## src/rtl/uart_tx_sched.sv

```systemverilog
// uart_tx_sched
//   Lets two byte producers share one UART TX pin. A round-robin arbiter
//   picks one requester, the byte is latched, and the frame goes out directly
//   on the pin: start bit, 8 data bits LSB first, parity bit, stop bit.
//   Every line bit lasts exactly N clocks. N is CLKS_FAST or CLKS_SLOW,
//   chosen by SW2 when the frame starts.
//
// Parameters
//   CLKS_FAST   clocks per bit when SW2=1
//   CLKS_SLOW   clocks per bit when SW2=0
//   PARITY_ODD  0 = even parity, 1 = odd parity
//
// Ports
//   clk                     system clock, rising edge
//   rst                     synchronous reset, active low
//   SW2                     baud select, sampled only at frame start
//   req_a, data_a, ack_a    requester A: request, byte, one-cycle accept pulse
//   req_b, data_b, ack_b    requester B: same handshake as A
//   tx                      serial line, idle high, registered
//   busy                    high while a frame is in progress
//   gnt_b                   owner of the current or last frame (0=A, 1=B)
module uart_tx_sched #(
    parameter int unsigned CLKS_FAST  = 434,
    parameter int unsigned CLKS_SLOW  = 5208,
    parameter bit          PARITY_ODD = 1'b0
) (
    input  logic       clk,
    input  logic       rst,
    input  logic       SW2,
    input  logic       req_a,
    input  logic [7:0] data_a,
    output logic       ack_a,
    input  logic       req_b,
    input  logic [7:0] data_b,
    output logic       ack_b,
    output logic       tx,
    output logic       busy,
    output logic       gnt_b
);

    localparam logic [12:0] PER_FAST = 13'(CLKS_FAST);
    localparam logic [12:0] PER_SLOW = 13'(CLKS_SLOW);

    typedef enum logic [2:0] {
        IDLE,
        START,
        DATA,
        PARITY,
        STOP
    } state_t;

    state_t      state_q, state_d;
    logic [7:0]  data_q,   data_d;
    logic [2:0]  bit_q,    bit_d;
    logic [12:0] cnt_q,    cnt_d;
    logic [12:0] period_q, period_d;
    logic        tx_q,     tx_d;
    logic        ack_a_q,  ack_a_d;
    logic        ack_b_q,  ack_b_d;
    logic        gnt_q,    gnt_d;
    logic        last_q,   last_d;

    logic        pick_b;
    logic        bit_end;
    logic        parity_bit;

    // B wins if it is the only requester, or on a tie when A was granted last.
    assign pick_b     = req_b && (!req_a || !last_q);
    assign bit_end    = (cnt_q == period_q);
    assign parity_bit = PARITY_ODD ? ~^data_q : ^data_q;

    always_comb begin
        state_d  = state_q;
        data_d   = data_q;
        bit_d    = bit_q;
        cnt_d    = cnt_q;
        period_d = period_q;
        tx_d     = tx_q;
        ack_a_d  = 1'b0;
        ack_b_d  = 1'b0;
        gnt_d    = gnt_q;
        last_d   = last_q;

        if (state_q == IDLE) begin
            tx_d  = 1'b1;
            cnt_d = '0;
            if (req_a || req_b) begin
                data_d   = pick_b ? data_b : data_a;
                ack_a_d  = !pick_b;
                ack_b_d  = pick_b;
                gnt_d    = pick_b;
                last_d   = pick_b;
                period_d = SW2 ? PER_FAST : PER_SLOW;
                bit_d    = '0;
                tx_d     = 1'b0;
                cnt_d    = 13'd1;
                state_d  = START;
            end
        end else if (!bit_end) begin
            cnt_d = cnt_q + 13'd1;
        end else begin
            // Bit boundary: reload the timer and present the next line bit.
            cnt_d = 13'd1;
            case (state_q)
                START: begin
                    tx_d    = data_q[0];
                    bit_d   = '0;
                    state_d = DATA;
                end
                DATA: begin
                    if (bit_q == 3'd7) begin
                        tx_d    = parity_bit;
                        state_d = PARITY;
                    end else begin
                        tx_d  = data_q[bit_q + 3'd1];
                        bit_d = bit_q + 3'd1;
                    end
                end
                PARITY: begin
                    tx_d    = 1'b1;
                    state_d = STOP;
                end
                STOP: begin
                    tx_d    = 1'b1;
                    cnt_d   = '0;
                    state_d = IDLE;
                end
                default: begin
                    tx_d    = 1'b1;
                    cnt_d   = '0;
                    state_d = IDLE;
                end
            endcase
        end
    end

    always_ff @(posedge clk) begin
        if (!rst) begin
            state_q  <= IDLE;
            data_q   <= '0;
            bit_q    <= '0;
            cnt_q    <= '0;
            period_q <= PER_FAST;
            tx_q     <= 1'b1;
            ack_a_q  <= 1'b0;
            ack_b_q  <= 1'b0;
            gnt_q    <= 1'b0;
            last_q   <= 1'b1;
        end else begin
            state_q  <= state_d;
            data_q   <= data_d;
            bit_q    <= bit_d;
            cnt_q    <= cnt_d;
            period_q <= period_d;
            tx_q     <= tx_d;
            ack_a_q  <= ack_a_d;
            ack_b_q  <= ack_b_d;
            gnt_q    <= gnt_d;
            last_q   <= last_d;
        end
    end

    assign tx    = tx_q;
    assign busy  = (state_q != IDLE);
    assign ack_a = ack_a_q;
    assign ack_b = ack_b_q;
    assign gnt_b = gnt_q;

endmodule

```

## config.mk

```make
export PLATFORM = ihp-sg13g2
export DESIGN_NAME = uart_tx_sched
export DESIGN_NICKNAME = d
export VERILOG_FILES = /design/src/rtl/uart_tx_sched.sv
export SDC_FILE = /design/constraint.sdc
export NUM_CORES = 1
export LEC_CHECK = 0
export ABC_AREA = 1
export BUFFER_PORTS_ARGS = -buffer_cell sg13g2_buf_2
export CORE_MARGIN = 20
export CORE_UTILIZATION = 57
export DETAILED_ROUTE_END_ITERATION = 6
export PLACE_DENSITY_LB_ADDON = 0.3
export SLEW_MARGIN = 20
export SYNTH_ARGS = -nofsm -noshare
export SYNTH_HDL_FRONTEND = slang
export SYNTH_SLANG_ARGS = --single-unit
```

## constraint.sdc

```tcl
create_clock -name clk -period 1.2 [get_ports clk]
set_input_delay 0.06 -clock clk [delete_from_list [all_inputs] [get_ports clk]]
set_output_delay 0.06 -clock clk [all_outputs]
set_load 0.01 [all_outputs]
```

==> summary.txt, run 1 <==
Status
  – Status: complete, but fails checks
  – Failing checks: setup timing

Floorplan
  – Die height: 117 microns
  – Cell row count: 19
  – Die area: 13700 sq um
  – Core Area: 5520 sq um
  – # Taps: 0
  – Width of the die: 117 microns
  – Boundary Pins: 26
  – Initial Util: 61.4%

Layout
  – Commonest non-fill, non-tap cell in the layout: nand2_1
  – Most frequent cells in the layout: nand2_1 (40), inv_1 (39), tiehi (34), nor2_1 (28), buf_2 (28)
  – Diode count: 0
  – Layout net count: 359
  – Layout cell share with drive strength beyond 1: 20.2%
  – Synth-to-layout area growth: 28.1%
  – Cell Count, Final, Fillers Out: 342

Power
  – Power Density: 964 nW/um^2
  – Leak: 94.5 nW
  – Pwr Total: 4.18 mW
  – Peak VDD IR: 0.0232 V

Worst setup path
  – Number of buffers and inverters on the critical path: 0
  – Required time worst endpoint: 1.30 ns
  – Worst setup path startpoint: state_q[2]
  – Worst reg2reg path startpoint: state_q[2]
  – WP data arrival: 1.32 ns
  – Slowest cell on crit path: dfrbpq_1
  – CP top delay family: simple AND/OR/NAND/NOR gates
  – Crit path cell chain: nor2_2, nand2_1, nor2_1, nor3_1, nand3_1, nand2_1, nand2_1, nor2_1
  – Reg2Reg Setup Slack: -0.02 ns
  – Crit path launch type: register
  – Most common cell on crit path: nand2_1
  – Endpoint class of the critical path: register
  – Critical path's largest stage delay: 0.24 ns
  – Critical path class: register to register
  – CP max FO: 5

Global routing
  – First-pass GRT wire length: 9860 microns
  – Metal4 usage: 0%
  – Global route hottest layer: Metal2
  – Largest net degree at the start of global routing: 9
  – Overflow after GRT: 0
  – Initial antenna violation count: 0
  – Number of global-route vias before repair: 1753
  – Metal2 Usage GRT: 14.7%
  – Global-route usage over all layers: 6.49%
  – Routing usage on Metal3: 11.6%

Detailed routing
  – Vias: 1850
  – Iteration-0 DRC Markers: 80
  – Via/cell ratio: 5.41
  – Routed Antenna Nets: 0
  – Drt drc: 0
  – Wirelength per Cell: 19.1 microns
  – DRT Pass-1 Iters: 4
  – DRT Wirelength: 6540 microns

Yosys
  – Yosys top cell area share: 49.2%
  – Post-Synthesis Cells: 244
  – Seq cells post-synth: 34
  – Cell accounting for the most synthesized area: dfrbpq_1
  – Top cells by area, synth: dfrbpq_1 (49%), nand2_1 (9.2%), nor2_1 (7.3%), a21oi_1 (6.2%), inv_1 (5.6%)
  – Syn. warnings: 1
  – Post-synthesis cell type count: 21
  – Register area share after synthesis: 49.2%
  – Syn Area/Cell: 13.9 sq um
  – Mapped Area: 3390 sq um

Timing
  – Worst slew margin relative to its limit: 90.6%
  – Setup TNS: -0.0413 ns
  – Hold_ws: 0.0102 ns
  – Pins over their fanout limit: 0
  – Tightest Pin Transition: 0.236 ns
  – Worst Skew: 0.00945 ns
  – Hold Vio Cnt, Final: 0
  – Final setup vio count: 3
  – Final worst slack: -0.0216 ns
  – Tcrit/Tclk final: 102%
  – Fin crit period: 1.22 ns
  – Fmax: 819 MHz
  – RSZ-0062 raised after global routing: true
  – Max-slew violation count: 0

Clock tree
  – TritonCTS clock tree: built
  – Reg clk slew, reported paths: 0.04 ns
  – Max clock buf depth: 2
  – Cts bufs inserted: 9
  – Clk root buf: buf_4
  – H-tree Lvls: 3
  – Clock sinks: 34
  – Clock Latency Late Sink: 0.23 ns

Placement
  – Placed insts: 308
  – I/O Buffers: 25
  – Setup WS pre-CTS: -0.0575 ns
  – HPWL after DPL: 4740 microns
  – GPL Wtd Cong: 0.522

Worst hold path
  – Worst hold start: data_a[5]
  – Hold Crit Class: input pin to register

Run
  – Max Cap Viol: 0
-- cells by family (layout without fill, tap and decap cells) --
logic type,count (synthesis),after routing,synth area share [%]
simple gates,122,122,29.5
buf+inv,41,106,7.07
compound gates,39,39,11.0
flops,34,34,49.2
xor+xnor,7,7,3.00
other cells,1,34,0.214
-- state kept, by name (all words and copies together), names as in the netlist --
| register | cells |
|---|---|
| cnt_q | 13 |
| ack_b | 1 |
| tx | 1 |
| ack_a | 1 |
| gnt_b | 1 |
| bit_q | 3 |
| last_q | 1 |
| data_q | 8 |
| state_q | 3 |
| period_q | 2 |
-- cell type report --
type,instances,area [sq um]
timing repair buffer,56,508
inverter,35,194
fill,249,1180
clock buffer,9,131
multi-input combinational,168,1540
clock inverter,6,32.7
tie,34,247
sequential,34,1680
-- worst register-to-register path, stage delays in order (launching register included) --
cell and delay [ns]:
dfrbpq_1 0.24, nor2_2 0.10, nand2_1 0.10, nor2_1 0.08
nor3_1 0.21, nand3_1 0.21, nand2_1 0.06, nand2_1 0.05
nor2_1 0.06
-- synthesized netlist by cell type (all sizes together) --
cell / number
tiehi: 1
a21oi: 24
buf: 6
nor2: 34
dfrbpq: 34
nor2b: 4
inv: 35
nand3: 16
a22oi: 1
xor2: 1
nor3: 16
nand4: 6
nand2: 45
nand3b: 1
a221oi: 2
o21ai: 12
xnor2: 6
-- report_power, final --
part / switching, mW / internal, mW
clock network: 0.285 / 0.290
logic: 0.869 / 0.621
registers: 0.161 / 1.95
total: 1.32 / 2.86
-- per-layer routing --
metal	routed length, microns	vias to the layer above
Metal1	-	980
Metal2	3250	813
Metal3	3010	57
Metal4	275	0
Metal5	0	-
-- path summary, 6_finish.rpt --
check | end | cells past startpoint
worst max-delay path | bit_q[1] | 8
worst max register to register | bit_q[1] | 8
worst min register to register | gnt_b | 2
worst min-delay path | data_q[5] | 3
-- repair_timing --
action,CTS,global route
hold buffers,0,4
pin swaps,1,12
hold endpoints to repair,0,4
setup buffers,7,10
endpoints found under the setup margin,14,18
resized for setup,4,24
-- stage by stage --
step,cell area (sq um),utilization (%)
2_1_floorplan,3630,-
3_3_place_gp,3900,70.7
3_5_place_dp,3900,70.7
4_1_cts,4120,74.7
5_1_grt,4340,78.6
6_report,4340,78.6
Note: power is estimated with default switching activity, not from simulation.
==> run 2, diff against run 1 <==
--- a/config.mk
+++ b/config.mk
@@ -11,6 +11,7 @@
 export CORE_UTILIZATION = 57
 export DETAILED_ROUTE_END_ITERATION = 6
 export PLACE_DENSITY_LB_ADDON = 0.3
+export SKIP_CTS_REPAIR_TIMING = 1
 export SLEW_MARGIN = 20
 export SYNTH_ARGS = -nofsm -noshare
 export SYNTH_HDL_FRONTEND = slang
==> run 2 against run 1 <==
Effect of this change:
- the run still ends with setup timing unresolved
- largest cell class unchanged
- worst setup slack gained 0.017 ns
- design area fell by 0.13%
- global-route usage down 0.096 points
- first-iteration DRC count increased by 11%
- maximum frequency increased by 1.4%
- cell count fell by 0.58%
- clock skew fell by 0.0028 ns
- register-to-register slack improved by 0.02 ns
- count of clock-buffer cells in the layout unchanged
- critical path depth unchanged
- utilization down 0.099 points
==> summary.txt, run 2 (synthesis gave the netlist of run 1 again) <==
Power
  – Leak: 94.7 nW (+0.23%)
  – Power Density: 959 nW/um^2 (-0.46%)
  – Peak VDD IR: 0.0233 V (+0.40%)

Placement
  – I/O Buffers: 25 (unchanged)
  – HPWL after DPL: 4740 microns (unchanged)
  – Setup WS pre-CTS: -0.0575 ns (unchanged)
  – GPL Wtd Cong: 0.522 (unchanged)

Clock tree
  – Clock sinks: 34 (unchanged)
  – Clock Latency Late Sink: 0.23 ns (about the same)
  – H-tree Lvls: 3 (unchanged)
  – Cts bufs inserted: 9 (unchanged)
  – Max clock buf depth: 2 (unchanged)
  – TritonCTS clock tree: built
  – Clk root buf: buf_4
  – Reg clk slew, reported paths: 0.04 ns (about the same)

Worst hold path
  – Hold Crit Class: input pin to register

Detailed routing
  – Drt drc: 0 (unchanged)
  – DRT Wirelength: 6540 microns (about the same)
  – Wirelength per Cell: 19.2 microns (+0.68%)
  – Routed Antenna Nets: 0 (unchanged)
  – Via/cell ratio: 5.45 (+0.75%)
  – Iteration-0 DRC Markers: 89 (+11%)
  – Vias: 1853 (+0.16%)
  – DRT Pass-1 Iters: 4 (unchanged)

Timing
  – Final setup vio count: 2 (-1)
  – RSZ-0062 raised after global routing: true
  – Pins over their fanout limit: 0 (unchanged)
  – Fin crit period: 1.20 ns (-0.0170 ns)
  – Tightest Pin Transition: 0.229 ns (-0.00658 ns)
  – Worst Skew: 0.00665 ns (-0.00280 ns)
  – Final worst slack: -0.00463 ns (+0.0170 ns)
  – Fmax: 830 MHz (+1.4%)
  – Setup TNS: -0.00703 ns (+0.0343 ns)
  – Worst slew margin relative to its limit: 90.9% (+0.26 points)
  – Hold_ws: 0.0103 ns (+0.000106 ns)
  – Max-slew violation count: 0 (unchanged)
  – Tcrit/Tclk final: 100% (-1.4 points)
  – Hold Vio Cnt, Final: 0 (unchanged)

Status
  – Status: complete, but fails checks
  – Failing checks: setup timing

Layout
  – Max FFs per register: 13 (unchanged)
  – Largest regs: cnt_q (13), data_q (8)
  – Commonest non-fill, non-tap cell in the layout: nand2_1
  – Top reg by flops: cnt_q
  – Most frequent cells in the layout: nand2_1 (40), inv_1 (39), tiehi (34), nor2_1 (29), buf_2 (27)
  – Layout cell share with drive strength beyond 1: 20.3% (+0.12 points)
  – Layout net count: 357 (-0.56%)
  – Synth-to-layout area growth: 27.9%
  – Final Util: 78.5% (-0.099 points)
  – Diode count: 0 (unchanged)
  – Filler cell count in the final layout: 248 (-0.40%)

Worst setup path
  – Endpoint class of the critical path: register
  – Required time worst endpoint: 1.30 ns (about the same)
  – WP data arrival: 1.31 ns (about the same)
  – Critical path class: register to register
  – Crit path cell chain: nor2_1, nand2_1, nor2_1, nor3_1, nand3_1, nand2_1, nand2_1, nor2_1
  – Slowest cell on crit path: dfrbpq_1
  – CP max FO: 5 (unchanged)
  – Crit path launch type: register
  – Critical path's largest stage delay: 0.23 ns (about the same)

Floorplan
  – Width of the die: 117 microns (unchanged)
  – Boundary Pins: 26 (unchanged)
  – Die height: 117 microns (unchanged)
  – Die area: 13700 sq um (unchanged)
  – Initial Util: 61.4% (unchanged)
  – Core Area: 5520 sq um (unchanged)
  – Cell row count: 19 (unchanged)
  – # Taps: 0 (unchanged)

Global routing
  – Global-route usage over all layers: 6.40% (-0.096 points)
  – Number of global-route vias before repair: 1722 (-1.8%)
  – First-pass GRT wire length: 9700 microns (-1.7%)
  – Overflow after GRT: 0 (unchanged)
  – Initial antenna violation count: 0 (unchanged)
  – Largest net degree at the start of global routing: 9 (unchanged)

Run
  – Max Cap Viol: 0 (unchanged)
[run 2: area by class of cell]
type	count	area, sq um	area share, %
Clock buffer	9	131	3.02
Multi-Input combinational cell	168	1550	35.9
Clock inverter	6	32.7	0.754
Timing Repair Buffer	54	492	11.4
Sequential cell	34	1680	38.8
Tie cell	34	247	5.70
Inverter	35	194	4.48
[run 2: worst paths after layout]
check                                  to       start  slack [ns]  depth (start not counted)
worst min register to register      gnt_b       gnt_b        0.31                          2
worst max register to register   bit_q[1]  state_q[2]      -0.005                          8
worst min-delay path            data_q[5]   data_a[5]        0.01                          3
worst max-delay path             bit_q[1]  state_q[2]      -0.005                          8
[run 2: per-stage QoR]
stage	total power [mW]	instances	instance area (sq um)
floorplan	3.05	277	3630
global placement	3.36	308	3900
detailed placement	3.41	308	3900
CTS	3.98	323	4060
global route	4.40	340	4330
finish	4.16	340	4330
[run 2: worst max-delay path, delay by kind of cell, from the launching register on]
family	cells	cell delay, ns
flip-flops	1	0.23
AND/OR/NAND/NOR	8	0.85
[run 2: per-layer routing]
layer   vias to the layer above  routed length, microns  global-route usage, %
Metal5                        -                       3                      0
Metal4                        2                     319                      0
Metal3                       62                    2980                   11.6
Metal2                      810                    3240                   14.2
Metal1                      979                       -                      -
[run 2: report_power, final]
part / switching, mW / internal, mW / total, mW
sequential: 0.159 / 1.95 / 2.11
combinational: 0.862 / 0.608 / 1.47
clock: 0.283 / 0.290 / 0.573
==> run 3, diff against run 2 <==
--- a/config.mk
+++ b/config.mk
@@ -10,6 +10,7 @@
 export CORE_MARGIN = 20
 export CORE_UTILIZATION = 57
 export DETAILED_ROUTE_END_ITERATION = 6
+export HOLD_SLACK_MARGIN = 0.03
 export PLACE_DENSITY_LB_ADDON = 0.3
 export SKIP_CTS_REPAIR_TIMING = 1
 export SLEW_MARGIN = 20
==> run 3 against run 2 <==
Effect of this change:
- the flow now finishes without violations
- maximum frequency increased by 0.55%
- cell count increased by 1.8%
- combinational power barely moved
- power is 0.29% higher
- utilization is 1.8 points higher
- register-to-register slack about the same
- via count up 1.9%
- clock power about the same
- sequential cell count unchanged
- routed wire length increased by 4.5%
- worst hold slack gained 0.040 ns
- largest cell class unchanged
==> summary.txt, run 3 (synthesis gave the netlist of run 1 again) <==
Status
  – Status: completed

Worst setup path
  – Endpoint class of the critical path: register
  – Worst reg2reg path startpoint: state_q[2]
  – CP max FO: 5 (unchanged)
  – Worst-case reg-to-reg path depth: 8 (unchanged)
  – Crit path launch type: register
  – Required time worst endpoint: 1.30 ns (about the same)
  – Reg2Reg Setup Slack: 0.002 ns (about the same)
  – Critical path class: register to register
  – WP data arrival: 1.30 ns (about the same)
  – FF-to-FF End: bit_q[1]

Floorplan
  – Die height: 117 microns (unchanged)
  – Width of the die: 117 microns (unchanged)
  – # Taps: 0 (unchanged)
  – Cell row count: 19 (unchanged)
  – Die area: 13700 sq um (unchanged)
  – Boundary Pins: 26 (unchanged)
  – Initial Util: 61.4% (unchanged)
  – Core Area: 5520 sq um (unchanged)

Placement
  – I/O Buffers: 25 (unchanged)
  – Setup WS pre-CTS: -0.0575 ns (unchanged)
  – Placed insts: 308 (unchanged)
  – GPL Wtd Cong: 0.522 (unchanged)
  – Area post-placement: 3900 sq um (unchanged)
  – HPWL after DPL: 4740 microns (unchanged)

Power
  – Clock power share: 13.7% (about the same)
  – Power Density: 941 nW/um^2 (-1.9%)
  – Peak VDD IR: 0.0430 V (+85%)
  – Cell internal power dissipation: 2.86 mW (+0.37%)
  – Leak: 92.8 nW (-2.1%)
  – Power share of the combinational group: 35.6% (+0.2 points)
  – Pwr Total: 4.17 mW (+0.29%)
  – Sequential share of power: 50.7% (-0.2 points)
  – Sw Share: 31.3% (-0.052 points)
  – Switching power: 1.31 mW (+0.13%)

Layout
  – Largest regs: cnt_q (13), data_q (8)
  – Filler cell count in the final layout: 232 (-6.5%)
  – Layout net count: 363 (+1.7%)
  – Top reg by flops: cnt_q
  – Commonest non-fill, non-tap cell in the layout: nand2_1
  – Multi-input logic area: 1550 sq um (unchanged)
  – Register area: 1680 sq um (unchanged)
  – Cell Count, Final, Fillers Out: 346 (+1.8%)
  – Most frequent cells in the layout: nand2_1 (40), inv_1 (39), tiehi (34), nor2_1 (29), buf_2 (27)
  – Layout cell share with drive strength beyond 1: 19.9% (-0.35 points)
  – Final instance area: 4430 sq um (+2.3%)
  – Final Util: 80.3% (+1.8 points)
  – Diode count: 0 (unchanged)
  – Max FFs per register: 13 (unchanged)
  – Synth-to-layout area growth: 30.8%

Clock tree
  – Clk root buf: buf_4
  – Reg clk slew, reported paths: 0.04 ns (about the same)
  – H-tree Lvls: 3 (unchanged)
  – Cts bufs inserted: 9 (unchanged)
  – Clock Latency Late Sink: 0.22 ns (about the same)
  – TritonCTS clock tree: built
  – Max clock buf depth: 2 (unchanged)
  – Clock sinks: 34 (unchanged)

Timing
  – Final setup vio count: 0 (-2)
  – Pins over their fanout limit: 0 (unchanged)
  – Worst Skew: 0.00718 ns (+0.000535 ns)
  – Tcrit/Tclk final: 99.8% (-0.55 points)
  – Worst slew margin relative to its limit: 91.1% (+0.24 points)
  – RSZ-0062 raised after global routing: true
  – Fmax: 835 MHz (+0.55%)
  – Tightest Pin Transition: 0.223 ns (-0.00597 ns)
  – Hold_ws: 0.0499 ns (+0.0395 ns)
  – Setup TNS: 0 ns (+0.00703 ns)
  – Final worst slack: 0.00195 ns (+0.00657 ns)
  – Hold Vio Cnt, Final: 0 (unchanged)
  – Fin crit period: 1.20 ns (-0.00657 ns)
  – Max-slew violation count: 0 (unchanged)

Detailed routing
  – Drt drc: 0 (unchanged)
  – Iteration-0 DRC Markers: 93 (+4.5%)
  – Via/cell ratio: 5.46 (+0.12%)
  – Wirelength per Cell: 19.8 microns (+2.7%)
  – DRT Pass-1 Iters: 4 (unchanged)
  – DRT Wirelength: 6840 microns (+4.5%)
  – Routed Antenna Nets: 0 (unchanged)
  – Vias: 1888 (+1.9%)

Worst hold path
  – Hold Crit Class: input pin to register
  – Hold endpoint: data_q[5]
  – Worst hold path depth: 3 (unchanged)
  – Worst hold start: data_b[5]

Global routing
  – First-pass GRT wire length: 9700 microns (unchanged)
  – Overflow after GRT: 0 (unchanged)
  – Global-route usage over all layers: 6.40% (unchanged)
  – Number of global-route vias before repair: 1722 (unchanged)
  – Largest net degree at the start of global routing: 9 (unchanged)
  – Initial antenna violation count: 0 (unchanged)

Run
  – Max Cap Viol: 0 (unchanged)
## run 3: power by group through the flow
| stage | Sequential, mW | Combinational (mW) | Clock (mW) |
|---|---|---|---|
| after CTS | 2.10 | 1.30 | 0.584 |
| after floorplan | 2.08 | 0.974 | 0 |
| after global placement | 2.11 | 1.25 | 0 |
| after global routing | 2.14 | 1.65 | 0.632 |
| final | 2.11 | 1.49 | 0.570 |
| after detailed placement | 2.12 | 1.29 | 0 |
## run 3: critical path, cell delays in order, from the launching register on
cell	delay, ns
dfrbpq_1	0.23
nor2_1	0.10
nand2_1	0.10
nor2_1	0.08
nor3_1	0.20
nand3_1	0.20
nand2_1	0.06
nand2_1	0.05
nor2_1	0.06
## run 3: area by class of cell
class,count,share of cell area (%)
sequential,34,37.9
clock inverter,6,0.737
clock buffer,9,2.95
tie,34,5.57
multi-input combinational,168,35.1
timing repair buffer,60,13.3
inverter,35,4.38
## run 3: worst max path at each step
stage,start,end,slack (ns),depth (start not counted)
3_5_place_dp,state_q[2],bit_q[2],-0.06,7
3_3_place_gp,state_q[2],state_q[2],-0.008,8
2_1_floorplan,cnt_q[1],cnt_q[12],0.14,7
5_1_grt,cnt_q[1],cnt_q[12],-0.13,6
6_report,state_q[2],bit_q[1],0.002,8
4_1_cts,state_q[2],bit_q[2],-0.06,7
## run 3: layer usage
metal   wire (microns)  track usage [%]
Metal5              33                0
Metal4             402                0
Metal3            2990             11.6
Metal2            3410             14.2
